--- src/rtl/qspi_slave_port.sv ---
// qspi_slave_port
// Quad-SPI slave front end for the shared 8-bit mailbox RAM. The host pins are
// oversampled in the clk domain and decoded into command/address/data frames.
// RAM writes are single-cycle pulses. RAM reads are synchronous, with data
// valid one clk after ram_addr.
//
// Ports
//   clk, rst_n            system clock, async active-low reset
//   qspi_sck/cs_n/io_in   host pins (mode 0, sck idle low)
//   qspi_io_out/io_oe     pin drive value and output enable
//   ram_addr/wdata/wen    RAM write/address port
//   ram_rdata             RAM read data
//   busy                  frame selected (synchronized cs_n low, 1 clk delay)
//   frame_done            one-cycle pulse after synchronized cs_n rises
//
// Build option: define QSPI_READBACK_EN to enable the 0xEB quad-read path.
// Without it, 0xEB is ignored like any other unknown command and the pins
// are never driven.
module qspi_slave_port #(
  parameter int addr_width = 8
) (
  input  logic                  clk,
  input  logic                  rst_n,
  input  logic                  qspi_sck,
  input  logic                  qspi_cs_n,
  input  logic [3:0]            qspi_io_in,
  output logic [3:0]            qspi_io_out,
  output logic                  qspi_io_oe,
  output logic [addr_width-1:0] ram_addr,
  output logic [7:0]            ram_wdata,
  output logic                  ram_wen,
  input  logic [7:0]            ram_rdata,
  output logic                  busy,
  output logic                  frame_done
);

  localparam logic [2:0] ST_IDLE   = 3'd0;
  localparam logic [2:0] ST_CMD    = 3'd1;
  localparam logic [2:0] ST_ADDR   = 3'd2;
  localparam logic [2:0] ST_DUMMY  = 3'd3;
  localparam logic [2:0] ST_WDATA  = 3'd4;
  localparam logic [2:0] ST_RDATA  = 3'd5;
  localparam logic [2:0] ST_IGNORE = 3'd6;

  logic       sck_s1_q, sck_s2_q, sck_s3_q;
  logic       cs_s1_q, cs_s2_q;
  logic [3:0] io_s1_q, io_s2_q;
  logic [1:0] sync_ok_q;

  // The cs_n synchronizer resets to "deselected". sync_ok_q marks when the
  // chain holds real pin samples, so a cs_n held low across reset is not
  // mistaken for a fresh falling edge.
  always_ff @(posedge clk or negedge rst_n) begin
    if (!rst_n) begin
      sck_s1_q  <= 1'b0;
      sck_s2_q  <= 1'b0;
      sck_s3_q  <= 1'b0;
      cs_s1_q   <= 1'b1;
      cs_s2_q   <= 1'b1;
      io_s1_q   <= 4'h0;
      io_s2_q   <= 4'h0;
      sync_ok_q <= 2'b00;
    end else begin
      sck_s1_q  <= qspi_sck;
      sck_s2_q  <= sck_s1_q;
      sck_s3_q  <= sck_s2_q;
      cs_s1_q   <= qspi_cs_n;
      cs_s2_q   <= cs_s1_q;
      io_s1_q   <= qspi_io_in;
      io_s2_q   <= io_s1_q;
      sync_ok_q <= {sync_ok_q[0], 1'b1};
    end
  end

  logic sck_rise, sck_fall;
  assign sck_rise = sck_s2_q & ~sck_s3_q;
  assign sck_fall = ~sck_s2_q & sck_s3_q;

  logic [2:0]            state_q, state_d;
  logic                  nib_q, nib_d;
  logic [3:0]            hi_q, hi_d;
  logic                  is_read_q, is_read_d;
  logic [addr_width-1:0] addr_q, addr_d;
  logic                  wen_q, wen_d;
  logic [7:0]            wdata_q, wdata_d;
  logic [3:0]            tx_lo_q, tx_lo_d;
  logic                  tx_nib_q, tx_nib_d;
  logic [3:0]            io_out_q, io_out_d;
  logic                  oe_q, oe_d;
  logic                  busy_q, busy_d;
  logic                  done_q, done_d;
  logic                  cs_prev_q, cs_prev_d;
  logic                  armed_q, armed_d;
  logic [7:0]            rx_byte;

  assign rx_byte = {hi_q, io_s2_q};

  always_comb begin
    state_d   = state_q;
    nib_d     = nib_q;
    hi_d      = hi_q;
    is_read_d = is_read_q;
    addr_d    = addr_q;
    wen_d     = 1'b0;
    wdata_d   = wdata_q;
    tx_lo_d   = tx_lo_q;
    tx_nib_d  = tx_nib_q;
    io_out_d  = io_out_q;
    oe_d      = oe_q;
    busy_d    = ~cs_s2_q;
    done_d    = cs_s2_q & ~cs_prev_q;
    cs_prev_d = cs_s2_q;
    // Only accept a frame once cs_n has been seen high after reset.
    armed_d   = armed_q | (sync_ok_q[1] & cs_s2_q);

    // Advance the address the cycle after each write pulse, so ram_addr is
    // stable while ram_wen is high.
    if (wen_q) addr_d = addr_q + addr_width'(1);

    if (cs_s2_q) begin
      // Deselect aborts everything; a half-received byte is dropped.
      state_d  = ST_IDLE;
      nib_d    = 1'b0;
      tx_nib_d = 1'b0;
      oe_d     = 1'b0;
      io_out_d = 4'h0;
    end else begin
      case (state_q)
        ST_IDLE: begin
          nib_d = 1'b0;
          if (armed_q) state_d = ST_CMD;
        end
        ST_RDATA: begin
          // The high nibble comes straight from ram_rdata. The address was
          // bumped at least one sck half-period earlier, so the prefetched
          // byte is already valid.
          if (sck_fall) begin
            oe_d = 1'b1;
            if (!tx_nib_q) begin
              io_out_d = ram_rdata[7:4];
              tx_lo_d  = ram_rdata[3:0];
              tx_nib_d = 1'b1;
            end else begin
              io_out_d = tx_lo_q;
              tx_nib_d = 1'b0;
              addr_d   = addr_q + addr_width'(1);
            end
          end
        end
        default: begin
          if (sck_rise) begin
            nib_d = ~nib_q;
            if (!nib_q) begin
              hi_d = io_s2_q;
            end else begin
              case (state_q)
                ST_CMD: begin
                  if (rx_byte == 8'h38) begin
                    is_read_d = 1'b0;
                    state_d   = ST_ADDR;
`ifdef QSPI_READBACK_EN
                  end else if (rx_byte == 8'hEB) begin
                    is_read_d = 1'b1;
                    state_d   = ST_ADDR;
`endif
                  end else begin
                    state_d = ST_IGNORE;
                  end
                end
                ST_ADDR: begin
                  addr_d  = rx_byte[addr_width-1:0];
                  state_d = is_read_q ? ST_DUMMY : ST_WDATA;
                end
                ST_DUMMY: begin
                  state_d  = ST_RDATA;
                  tx_nib_d = 1'b0;
                end
                ST_WDATA: begin
                  wen_d   = 1'b1;
                  wdata_d = rx_byte;
                end
                default: ;
              endcase
            end
          end
        end
      endcase
    end
  end

  always_ff @(posedge clk or negedge rst_n) begin
    if (!rst_n) begin
      state_q   <= ST_IDLE;
      nib_q     <= 1'b0;
      hi_q      <= 4'h0;
      is_read_q <= 1'b0;
      addr_q    <= '0;
      wen_q     <= 1'b0;
      wdata_q   <= 8'h00;
      tx_lo_q   <= 4'h0;
      tx_nib_q  <= 1'b0;
      io_out_q  <= 4'h0;
      oe_q      <= 1'b0;
      busy_q    <= 1'b0;
      done_q    <= 1'b0;
      cs_prev_q <= 1'b1;
      armed_q   <= 1'b0;
    end else begin
      state_q   <= state_d;
      nib_q     <= nib_d;
      hi_q      <= hi_d;
      is_read_q <= is_read_d;
      addr_q    <= addr_d;
      wen_q     <= wen_d;
      wdata_q   <= wdata_d;
      tx_lo_q   <= tx_lo_d;
      tx_nib_q  <= tx_nib_d;
      io_out_q  <= io_out_d;
      oe_q      <= oe_d;
      busy_q    <= busy_d;
      done_q    <= done_d;
      cs_prev_q <= cs_prev_d;
      armed_q   <= armed_d;
    end
  end

  assign ram_addr   = addr_q;
  assign ram_wdata  = wdata_q;
  assign ram_wen    = wen_q;
  assign busy       = busy_q;
  assign frame_done = done_q;

`ifdef QSPI_READBACK_EN
  assign qspi_io_out = io_out_q;
  assign qspi_io_oe  = oe_q;
`else
  // Write-only build: the read datapath is unreachable and the pins stay
  // undriven.
  logic unused_rd;
  assign unused_rd   = ^{io_out_q, oe_q};
  assign qspi_io_out = 4'h0;
  assign qspi_io_oe  = 1'b0;
`endif

endmodule
--- config.mk ---
export PLATFORM = ihp-sg13g2
export DESIGN_NAME = qspi_slave_port
export DESIGN_NICKNAME = d
export VERILOG_FILES = /design/src/rtl/qspi_slave_port.sv
export SDC_FILE = /design/constraint.sdc
export NUM_CORES = 1
export LEC_CHECK = 0
export BUFFER_PORTS_ARGS = -buffer_cell sg13g2_buf_2
export CAP_MARGIN = 30
export CORE_MARGIN = 20
export CORE_UTILIZATION = 49
export DETAILED_ROUTE_END_ITERATION = 10
export GPL_TIMING_DRIVEN = 0
export PLACE_DENSITY_LB_ADDON = 0.15
export SLEW_MARGIN = 10
export SYNTH_ARGS = -nofsm -noshare
export SYNTH_HDL_FRONTEND = slang
export SYNTH_SLANG_ARGS = --single-unit
--- constraint.sdc ---
create_clock -name clk -period 1.2 [get_ports clk]
set_input_delay 0.24 -clock clk [delete_from_list [all_inputs] [get_ports clk]]
set_output_delay 0.24 -clock clk [all_outputs]
set_load 0.005 [all_outputs]
==> impl_results.md, run 1 <==
* Die area at between 0.015 and 0.02 sq mm
* Root Driver: buf_4
* # fillers at 357
* Gr ovfl total at 0
* Placed cells at 227
* Worst-path fanout max at 8
* Synth area leader: dfrbpq_1
* Worst Setup Start Kind: register
* Cell Area, Synth at ~0.0036 sq mm
* Routed wl Metal3 at around 2700 microns
* Max-fanout violation count at 0
* Vias at between 1500 and 2000
* Hold depth at 1
* Design Area, Final at 0.00426 sq mm
* Core Area at 0.00711 sq mm
* First-pass DRT Iterations at 4
* Multi-input logic area at approximately 0.0012 sq mm
* First-pass GRT wire length at 9940 microns
* Synth top area cells: dfrbpq_1, mux2_1, o21ai_1, buf_1, xor2_1
* Share of layout cells above drive strength 1 at 0.237
* Slew @ Worst Pin at about 0.24 ns
* Largest net degree at the start of global routing at 9
* Post-route ant nets at 0
* Distinct cells, synth at 31
* Peak supply drop at 0.0164 V
* Chip width at between 100 and 150 microns
* Post-route DRC at 0
* Max Buffers Root-to-Sink at 2
* Hold WC Path Type: primary input to register
* Num CTS Buffers at 9
* Final setup TNS at 0 ns
* Final WL at 6230 microns
* IO Count at 40
* Power per cell area at between 600 and 700 mW/mm^2
* Nets at 260
* Max_slew headroom at 0.905
* Avg Cell Area, Syn at between 15 and 20 sq um
* Metal3 Resource Use GR at 0.0899
* Reg2Reg Depth at 6
* Vias per cell at 6.17
* Maxcap violations at 0
* Min Tclk post-route at 1.15 ns
* Layout area overhead at 17.3%
* Period Utilization, post-route at 0.957
* WL Metal4 at 158 microns
* Slowest-stage cell, CP: dfrbpq_1
* Flops & latches, synth at 45
* # port buffers at 26
* Grt Metal4 use at 0
* Peak Freq at 0.871 GHz
* Critical Path RT at 1.28 ns
* Worst-path cell chain: buf_2 > inv_2 > nor4_2 > o21ai_1 > and2_1 > a221oi_1
* Post-DP HPWL at 4450 microns
* Seq/Total Area, Yosys at 0.607
* FF+latch area at 0.00221 sq mm
* Total GRT Usage at 0.0572
* Vias in the first global route at between 1500 and 2000
* Final setup violation count at 0
* Hold Violations, Final at 0
* Initial Utilization at 0.511
* Final Max Slew Viols at 0
* Dpl cell area at 0.00400 sq mm
* First DRT Iteration DRCs at 51
* Initial antenna violation count at 0
* CTS H-Tree Depth at 3
* Num rows at 22
* Final non-filler cell total at 245
* Die Height at 126 microns
* Warning count from the yosys run at 1
* Skew-Pair Late Insertion Delay at between 0.2 and 0.25 ns
* Leak at 0.203 uW
* CP Capture Type: register
* Skew final at 0.00653 ns
* Antenna cells at 0
* Metal2 Use GR at 0.146
* PnR Total Power at 2840 uW
* Gate Count Post-Synth at about 180
* Drt wl/cell at 25.4 microns
* Clock tree sinks at 45
* Hold buffer count at cts at 0
* N_taps at 0
* Critical path arrival at 1.23 ns
* WL Metal2 at 3330 microns
* CTS tree: done
* Status: finished clean
* Worst stage delay on the critical path at 0.20 ns
* GP Congestion at roughly 0.49
* WS Path Type: register to register
* Area share of the largest cell type after synthesis at 0.607
* Layer with the highest usage: Metal2
* Worst-path clk slew at 0.04 ns
* Finished Core Util at 0.599
## worst max-delay path, delay by kind of cell (launching register included)
| kind | cells | cell delay (ns) |
|---|---|---|
| flip-flops | 1 | 0.20 |
| buffers and inverters | 2 | 0.25 |
| AND/OR/NAND/NOR | 2 | 0.29 |
| AO/OA/AOI/OAI | 2 | 0.27 |
## stage by stage
step,hold slack (ns),worst slack [ns]
detailed placement,0.185,-0.298
finish,0.0959,0.0516
global route,0.0667,-0.00523
floorplan,0.184,-0.0477
global placement,0.184,-0.235
CTS,0.0850,0.00329
## registers in the layout (all words and copies together), names as in the netlist, 2 cells and up
register and cells:
io_s2_q 4, ram_addr 8, state_q 3, hi_q 4, sync_ok_q 2, ram_wdata 8, io_s1_q 4
## area by class of cell
type | count | share of cell area
clock buffers | 9 | 0.0307
tie cells | 6 | 0.0102
multi-input cells | 112 | 0.292
repair buffers | 50 | 0.108
clock inverters | 3 | 0.00383
plain buffers | 12 | 0.0256
flip-flops and latches | 45 | 0.518
inverters | 8 | 0.0111
## path summary, 6_finish.rpt
| check | startpoint | to | slack, ns |
|---|---|---|---|
| min in group asynchronous | rst_n | tx_nib_q$_DFFE_PN0P_ | 0.18 |
| max in group asynchronous | rst_n | io_s1_q[0]$_DFF_PN0_ | 0.22 |
| worst min register to register | io_s1_q[1]$_DFF_PN0_ | io_s2_q[1]$_DFF_PN0_ | 0.20 |
| worst max-delay path | cs_prev_d$_DFF_PN1_ | ram_addr[6]$_DFF_PN0_ | 0.05 |
| worst max register to register | cs_prev_d$_DFF_PN1_ | ram_addr[6]$_DFF_PN0_ | 0.05 |
| worst min-delay path | qspi_io_in[1] | io_s1_q[1]$_DFF_PN0_ | 0.1 |
## timing repair
action	CTS	global route
setup buffers	5	4
endpoints found under the setup margin	19	14
gates resized for setup	12	12
pin swaps	3	9
## synth_stat cells (all sizes together)
library cell and number:
and2 8, buf 15, a22oi 1, nand3b 4, xor2 6, nand4 5, nand2 8, nor4 3
nand2b 2, o21ai 18, and4 1, or3 1, xnor2 3, or2 4, a221oi 3, nor2 11
and3 2, dfrbpq 45, a21o 2, a21oi 8, nand3 2, inv 8, nor3 5, nor2b 3
tielo 1, mux2 12, tiehi 1
## metal layers
metal | up-vias | part of all wire
Metal5 | - | 0
Metal4 | 0 | 0.025
Metal3 | 41 | 0.44
Metal2 | 696 | 0.53
Metal1 | 775 | -
## logic make-up after synthesis
family,synth area share
xor+xnor,0.0360
buf+inv,0.0530
other cells,0.00400
simple gates,0.153
flops,0.607
compound gates,0.0869
mux,0.0600
## cells in the final DEF (no fill, tap or decap), drive strengths merged
cell | netlist | routed
a21o | 2 | 2
a21oi | 8 | 8
a221oi | 3 | 3
a22oi | 1 | 1
and2 | 8 | 8
and3 | 2 | 2
and4 | 1 | 1
buf | 15 | 71
dfrbpq | 45 | 45
inv | 8 | 11
mux2 | 12 | 12
nand2 | 8 | 8
nand2b | 2 | 2
nand3 | 2 | 2
nand3b | 4 | 4
nand4 | 5 | 5
nor2 | 11 | 11
nor2b | 3 | 3
nor3 | 5 | 5
nor4 | 3 | 3
o21ai | 18 | 18
or2 | 4 | 4
or3 | 1 | 1
tiehi | 1 | 1
tielo | 1 | 5
xnor2 | 3 | 3
xor2 | 6 | 6
## power breakdown
part	switching, uW	internal [uW]
Combinational	55.0	51.9
Sequential	36.2	2080
Clock	326	283
Power figures use the tool's default switching activity.
==> inputs of run 2 (changes only) <==
--- a/config.mk
+++ b/config.mk
@@ -5,11 +5,13 @@
 export SDC_FILE = /design/constraint.sdc
 export NUM_CORES = 1
 export LEC_CHECK = 0
+export ABC_AREA = 1
 export BUFFER_PORTS_ARGS = -buffer_cell sg13g2_buf_2
 export CAP_MARGIN = 30
 export CORE_MARGIN = 20
-export CORE_UTILIZATION = 49
+export CORE_UTILIZATION = 50
 export DETAILED_ROUTE_END_ITERATION = 10
+export GPL_ROUTABILITY_DRIVEN = 1
 export GPL_TIMING_DRIVEN = 0
 export PLACE_DENSITY_LB_ADDON = 0.15
 export SLEW_MARGIN = 10
==> impl_results.md, run 2 <==
* Core Area at a little over 0.007 sq mm
* Power per cell area at 852 mW/mm^2
* Cell family with most CP delay: simple AND/OR/NAND/NOR gates
* Final WL at 6070 microns
* Avg Cell Area, Syn at between 15 and 20 sq um
* GP Congestion at 0.493
* Layout area overhead at 16.0%
* CP Capture Type: register
* Slowest-stage cell, CP: dfrbpq_1
* Synth top area cells: dfrbpq_1, nand2_1, nand3_1, o21ai_1, inv_1
* Final Hold Slack at about 0.094 ns
* Hold Violations, Final at 0
* Initial antenna violation count at 0
* Chip width at 126 microns
* DP Worst Slack at -0.0339 ns
* Seq/Total Area, Yosys at 0.597
* Die Height at 126 microns
* Antenna cells at 0
* Dpl cell area at 0.00404 sq mm
* Worst Path Buf+Inv at 3
* WS Path Type: register to register
* Max-fanout violation count at 0
* Total GRT Usage at 0.0554
* FF+latch area at 0.00221 sq mm
* Period Utilization, post-route at 0.928
* First-pass DRT Iterations at 4
* Commonest non-fill, non-tap cell in the layout: nand2_1
* Multi-input logic area at between 0.001 and 0.0015 sq mm
* First DRT Iteration DRCs at 81
* Status: finished clean
* Worst-path cell chain: inv_1 > nor3_2 > buf_2 > nand3_1 > nand3_1 > inv_1 > nand3_1 > nand2_1 > nand2_1 > nand2_1
* Leak at 0.196 uW
* Vias at approximately 1600
* Drt wl/cell at 21.4 microns
* Post-DP HPWL at between 4000 and 5000 microns
* First-pass GRT wire length at 9660 microns
* Vias per cell at between 5 and 6
* CTS tree: done
* Min Tclk post-route at around 1.1 ns
* Worst stage delay on the critical path at 0.21 ns
* Final Max Slew Viols at 0
* Num rows at 22
* Hold WC Path Type: primary input to register
* Peak Freq at 0.898 GHz
* Design Area, Final at 0.00428 sq mm
* Flops & latches, synth at 45
* Num CTS Buffers at 9
* Synth area leader: dfrbpq_1
* Warning count from the yosys run at 1
* Gr ovfl total at 0
* Cell Area, Synth at 0.00369 sq mm
* Initial Utilization at 0.520
* Final setup violation count at 0
* Commonest non-fill, non-tap cells in the layout: nand2_1, dfrbpq_1, inv_1, buf_2, nand3_1
* Distinct cells, synth at 25
* Maxcap violations at 0
* Finished Core Util at 0.603
* Worst-path fanout max at 4
* Slew @ Worst Pin at 0.225 ns
* Clock tree sinks at 45
* Share of layout cells above drive strength 1 at 0.180
* Area share of the largest cell type after synthesis at 0.597
* Critical Path RT at 1.31 ns
* # fillers at 392
* Worst Setup Start Kind: register
* Nets at 299
* Vias in the first global route at 1595
* Gate Count Post-Synth at about 220
* # port buffers at 26
* Worst-path clk slew at around 0.050 ns
* Max Buffers Root-to-Sink at 2
* Post-route ant nets at 0
* Setup ws final at 0.0869 ns
* Skew-Pair Late Insertion Delay at 0.23 ns
* CTS H-Tree Depth at 3
* Largest net degree at the start of global routing at 9
* Count leader, synth: nand2_1
* Die area at 0.0159 sq mm
* Skew final at ~0.0055 ns
* Post-route DRC at 0
* Root Driver: buf_4
* Ys flop type: dfrbpq_1
* Post-synth top cells: nand2_1, dfrbpq_1, inv_1
* Peak supply drop at 0.00664 V
* Critical path arrival at 1.22 ns
* N_taps at 0
* IO Count at 40
* Max_slew headroom at 0.910
-- run 2: changes by cell type after synthesis, sizes merged, moves of 5 or more --
cell,previous run,this run
nand2,8,52
nand3,2,24
mux2,12,3
buf,15,9
and2,8,0
inv,8,28
a22oi,1,6
-- run 2: worst paths after layout --
check / from / endpoint / slack [ns] / cells after the start
worst max register to register: state_q[0]$_DFFE_PN0P_ / ram_addr[5]$_DFF_PN0_ / 0.09 / 10
min in group asynchronous: rst_n / ram_wen$_DFF_PN0_ / 0.32 / 2
max in group asynchronous: rst_n / io_s1_q[2]$_DFF_PN0_ / 0.33 / 4
worst min register to register: io_s1_q[2]$_DFF_PN0_ / io_s2_q[2]$_DFF_PN0_ / 0.19 / 0
worst min-delay path: qspi_io_in[0] / io_s1_q[0]$_DFF_PN0_ / 0.09 / 1
worst max-delay path: state_q[0]$_DFFE_PN0P_ / ram_addr[5]$_DFF_PN0_ / 0.09 / 10
-- run 2: metal layers --
| metal | track usage | up-vias | routed length, microns | share of wire |
|---|---|---|---|---|
| Metal5 | 0 | - | 0 | 0 |
| Metal4 | 0 | 0 | 102 | 0.017 |
| Metal3 | 0.0883 | 22 | 2770 | 0.46 |
| Metal2 | 0.140 | 671 | 3200 | 0.53 |
| Metal1 | - | 874 | - | - |
-- run 2: cells by family (layout without fill, tap and decap cells) --
family                    count (synthesis)  count (layout)  synth area share
buffers and inverters                    37              93            0.0649
other                                     2               6           0.00393
xor gates and xnor gates                  3               3            0.0118
DFF                                      45              45             0.597
AOI/OAI and AO/OA                        31              31            0.0800
and+or+nand+nor                         103             103             0.228
muxes                                     3               3            0.0147
-- run 2: cell type report --
type | instances | share of cell area
multi-input cells | 140 | 0.292
clock buffers | 9 | 0.0305
clock inverters | 3 | 0.00381
inverters | 28 | 0.0364
repair buffers | 44 | 0.0919
flip-flops and latches | 45 | 0.515
tie cells | 6 | 0.0102
plain buffers | 9 | 0.0195
-- run 2: power breakdown --
group | internal (uW) | switching [uW]
combinational | 230 | 348
clock | 283 | 324
sequential | 2340 | 124
total | 2850 | 796
-- run 2: metrics by stage --
step / std cells / power (uW) / setup TNS, ns
final: 284 / 3650 / 0
after global routing: 284 / 3820 / -0.00228
after CTS: 279 / 3650 / 0
after detailed placement: 266 / 3040 / -0.0642
after global placement: 254 / 3010 / 0
after floorplan: 228 / 2800 / 0
-- run 2: timing repair --
| item | in CTS | in global routing |
|---|---|---|
| hold buffers | 0 | 0 |
| setup buffers | 1 | 5 |
| gates resized for setup | 1 | 6 |
| gates cloned | 0 | 0 |
| endpoints found under the setup margin | 8 | 17 |
| pin swaps | 1 | 5 |
==> inputs of run 3 (changes only) <==
--- a/config.mk
+++ b/config.mk
@@ -5,11 +5,11 @@
 export SDC_FILE = /design/constraint.sdc
 export NUM_CORES = 1
 export LEC_CHECK = 0
-export ABC_AREA = 1
+export ABC_AREA = 0
 export BUFFER_PORTS_ARGS = -buffer_cell sg13g2_buf_2
 export CAP_MARGIN = 30
 export CORE_MARGIN = 20
-export CORE_UTILIZATION = 50
+export CORE_UTILIZATION = 55
 export DETAILED_ROUTE_END_ITERATION = 10
 export GPL_ROUTABILITY_DRIVEN = 1
 export GPL_TIMING_DRIVEN = 0
==> constraint.sdc (replaced) <==
create_clock -name clk -period 1.1 [get_ports clk]
set_input_delay 0.22 -clock clk [delete_from_list [all_inputs] [get_ports clk]]
set_output_delay 0.22 -clock clk [all_outputs]
set_load 0.005 [all_outputs]
==> impl_results.md, run 3 (synthesis results as in run 1) <==
* Dpl cell area at 0.00401 sq mm
* Critical path arrival at 1.22 ns
* Clock tree sinks at 45
* Max_slew headroom at 0.901
* Num rows at 20
* Root Driver: buf_4
* CTS tree: done
* Peak Freq at a little under 0.9 GHz
* Layout area overhead at 23.1%
* Final setup violation count at 1
* Vias per cell at 6.04
* GP Congestion at 0.517
* Hold Violations, Final at 0
* Initial Utilization at 0.596
* First DRT Iteration DRCs at a little under 80
* Worst Setup Start Kind: register
* Vias at around 1600
* Final Max Slew Viols at 0
* Worst-path fanout max at 4
* Post-DP HPWL at around 4400 microns
* Final setup TNS at -0.0192 ns
* Skew-Pair Late Insertion Delay at 0.23 ns
* Min Tclk post-route at 1.12 ns
* Leak at 0.132 uW
* Critical Path RT at 1.20 ns
* Die Height at 121 microns
* Worst-path clk slew at 0.05 ns
* Chip width at 121 microns
* Hold buffer count at cts at 0
* Commonest non-fill, non-tap cells in the layout: dfrbpq_1, buf_1, buf_2
* Status: finished with violations
* Skew final at approximately 0.0094 ns
* Setup ws final at -0.0192 ns
* DP Worst Slack at -0.433 ns
* CTS H-Tree Depth at 3
* N_taps at 0
* Initial antenna violation count at 0
* CP Capture Type: register
* Num CTS Buffers at 9
* Peak supply drop at 0.0108 V
* Hold WC Path Type: primary input to register
* # port buffers at 26
* Slew @ Worst Pin at 0.249 ns
* Total GRT Usage at 0.0649
* Antenna cells at 0
* Maxcap violations at 0
* Die area at 0.0147 sq mm
* Drt wl/cell at 25.2 microns
* Max Buffers Root-to-Sink at 2
* Commonest non-fill, non-tap cell in the layout: dfrbpq_1
* Failing checks: negative setup slack
* Final WL at between 6000 and 7000 microns
* Core Area at 0.00610 sq mm
* Final Hold Slack at 0.0813 ns
* First-pass DRT Iterations at 4
* Post-route DRC at 0
* Design Area, Final at roughly 0.0045 sq mm
* Gr ovfl total at 0
* Largest net degree at the start of global routing at 9
* First-pass GRT wire length at 10200 microns
* Vias in the first global route at 1590
* Period Utilization, post-route at 1.02
* Power per cell area at 698 mW/mm^2
* Max-fanout violation count at 0
* Nets at 276
* Post-route ant nets at 0
* RSZ-0062 raised after global routing: yes
* IO Count at 40
* WS Path Type: register to register
* Share of layout cells above drive strength 1 at 0.253
-- run 3: cell types whose count changed in the layout (fill, tap and decap cells not counted), sizes merged, moves of 3 or more --
cell	change
a22oi	-5
a221oi	+3
or2	+4
mux2	+9
nand2	-44
xor2	+4
nand3b	+3
and2	+8
nand3	-22
inv	-20
buf	+25
nand4	+4
-- run 3: final timing paths --
check	from	end	slack [ns]	cells after the start
min in group asynchronous	rst_n	ram_wdata[4]$_DFFE_PN0P_	0.37	2
setup / recovery	sck_s2_q$_DFF_PN0_	ram_addr[6]$_DFF_PN0_	-0.02	7
hold reg to reg	sck_s1_q$_DFF_PN0_	sck_s2_q$_DFF_PN0_	0.19	0
max in group asynchronous	rst_n	io_s1_q[0]$_DFF_PN0_	0.20	4
setup reg to reg	sck_s2_q$_DFF_PN0_	ram_addr[6]$_DFF_PN0_	-0.02	7
hold / removal	qspi_sck	sck_s1_q$_DFF_PN0_	0.08	1
-- run 3: through the flow --
stage | total power, uW | std cells | util
floorplan | 2400 | 186 | -
global route | 3220 | 261 | 0.733
global placement | 2450 | 212 | 0.639
detailed placement | 2460 | 228 | 0.658
finish | 3120 | 261 | 0.733
CTS | 3120 | 248 | 0.710
-- run 3: area by class of cell --
cell class | instances | area, sq um
flip-flops and latches | 45 | 2220
fillers | 259 | 1630
multi-input cells | 112 | 1260
repair buffers | 68 | 679
clock buffers | 9 | 131
plain buffers | 10 | 76.2
inverters | 8 | 47.2
tie cells | 6 | 43.5
clock inverters | 3 | 16.3
-- run 3: per-layer routing --
metal   wire, microns  global-route usage  vias to the layer above  part of all wire
Metal2           3470               0.171                      713              0.53
Metal3           2820              0.0965                       55              0.43
Metal1              -                   -                      808                 -
Metal5              0                   0                        -                 0
Metal4            285             0.00165                        0             0.043
-- run 3: critical path, cell delays in order, from the launching register on --
cell and delay [ns]:
dfrbpq_2 0.20, nand2b_2 0.13, buf_8 0.09, nor4_2 0.16, o21ai_1 0.13, buf_1 0.11, a21oi_2 0.08, a221oi_1 0.10
-- run 3: where the power goes --
group | total (uW) | internal [uW] | switching (uW)
sequential | 2320 | 2280 | 41.4
combinational | 143 | 73.3 | 70.1
clock | 660 | 309 | 351
total | 3120 | 2660 | 462
-- run 3: timing repair --
item / in CTS / in global routing
setup buffers: 12 / 14
resized for setup: 29 / 11
pin swaps: 8 / 7
setup endpoints to repair: 20 / 20
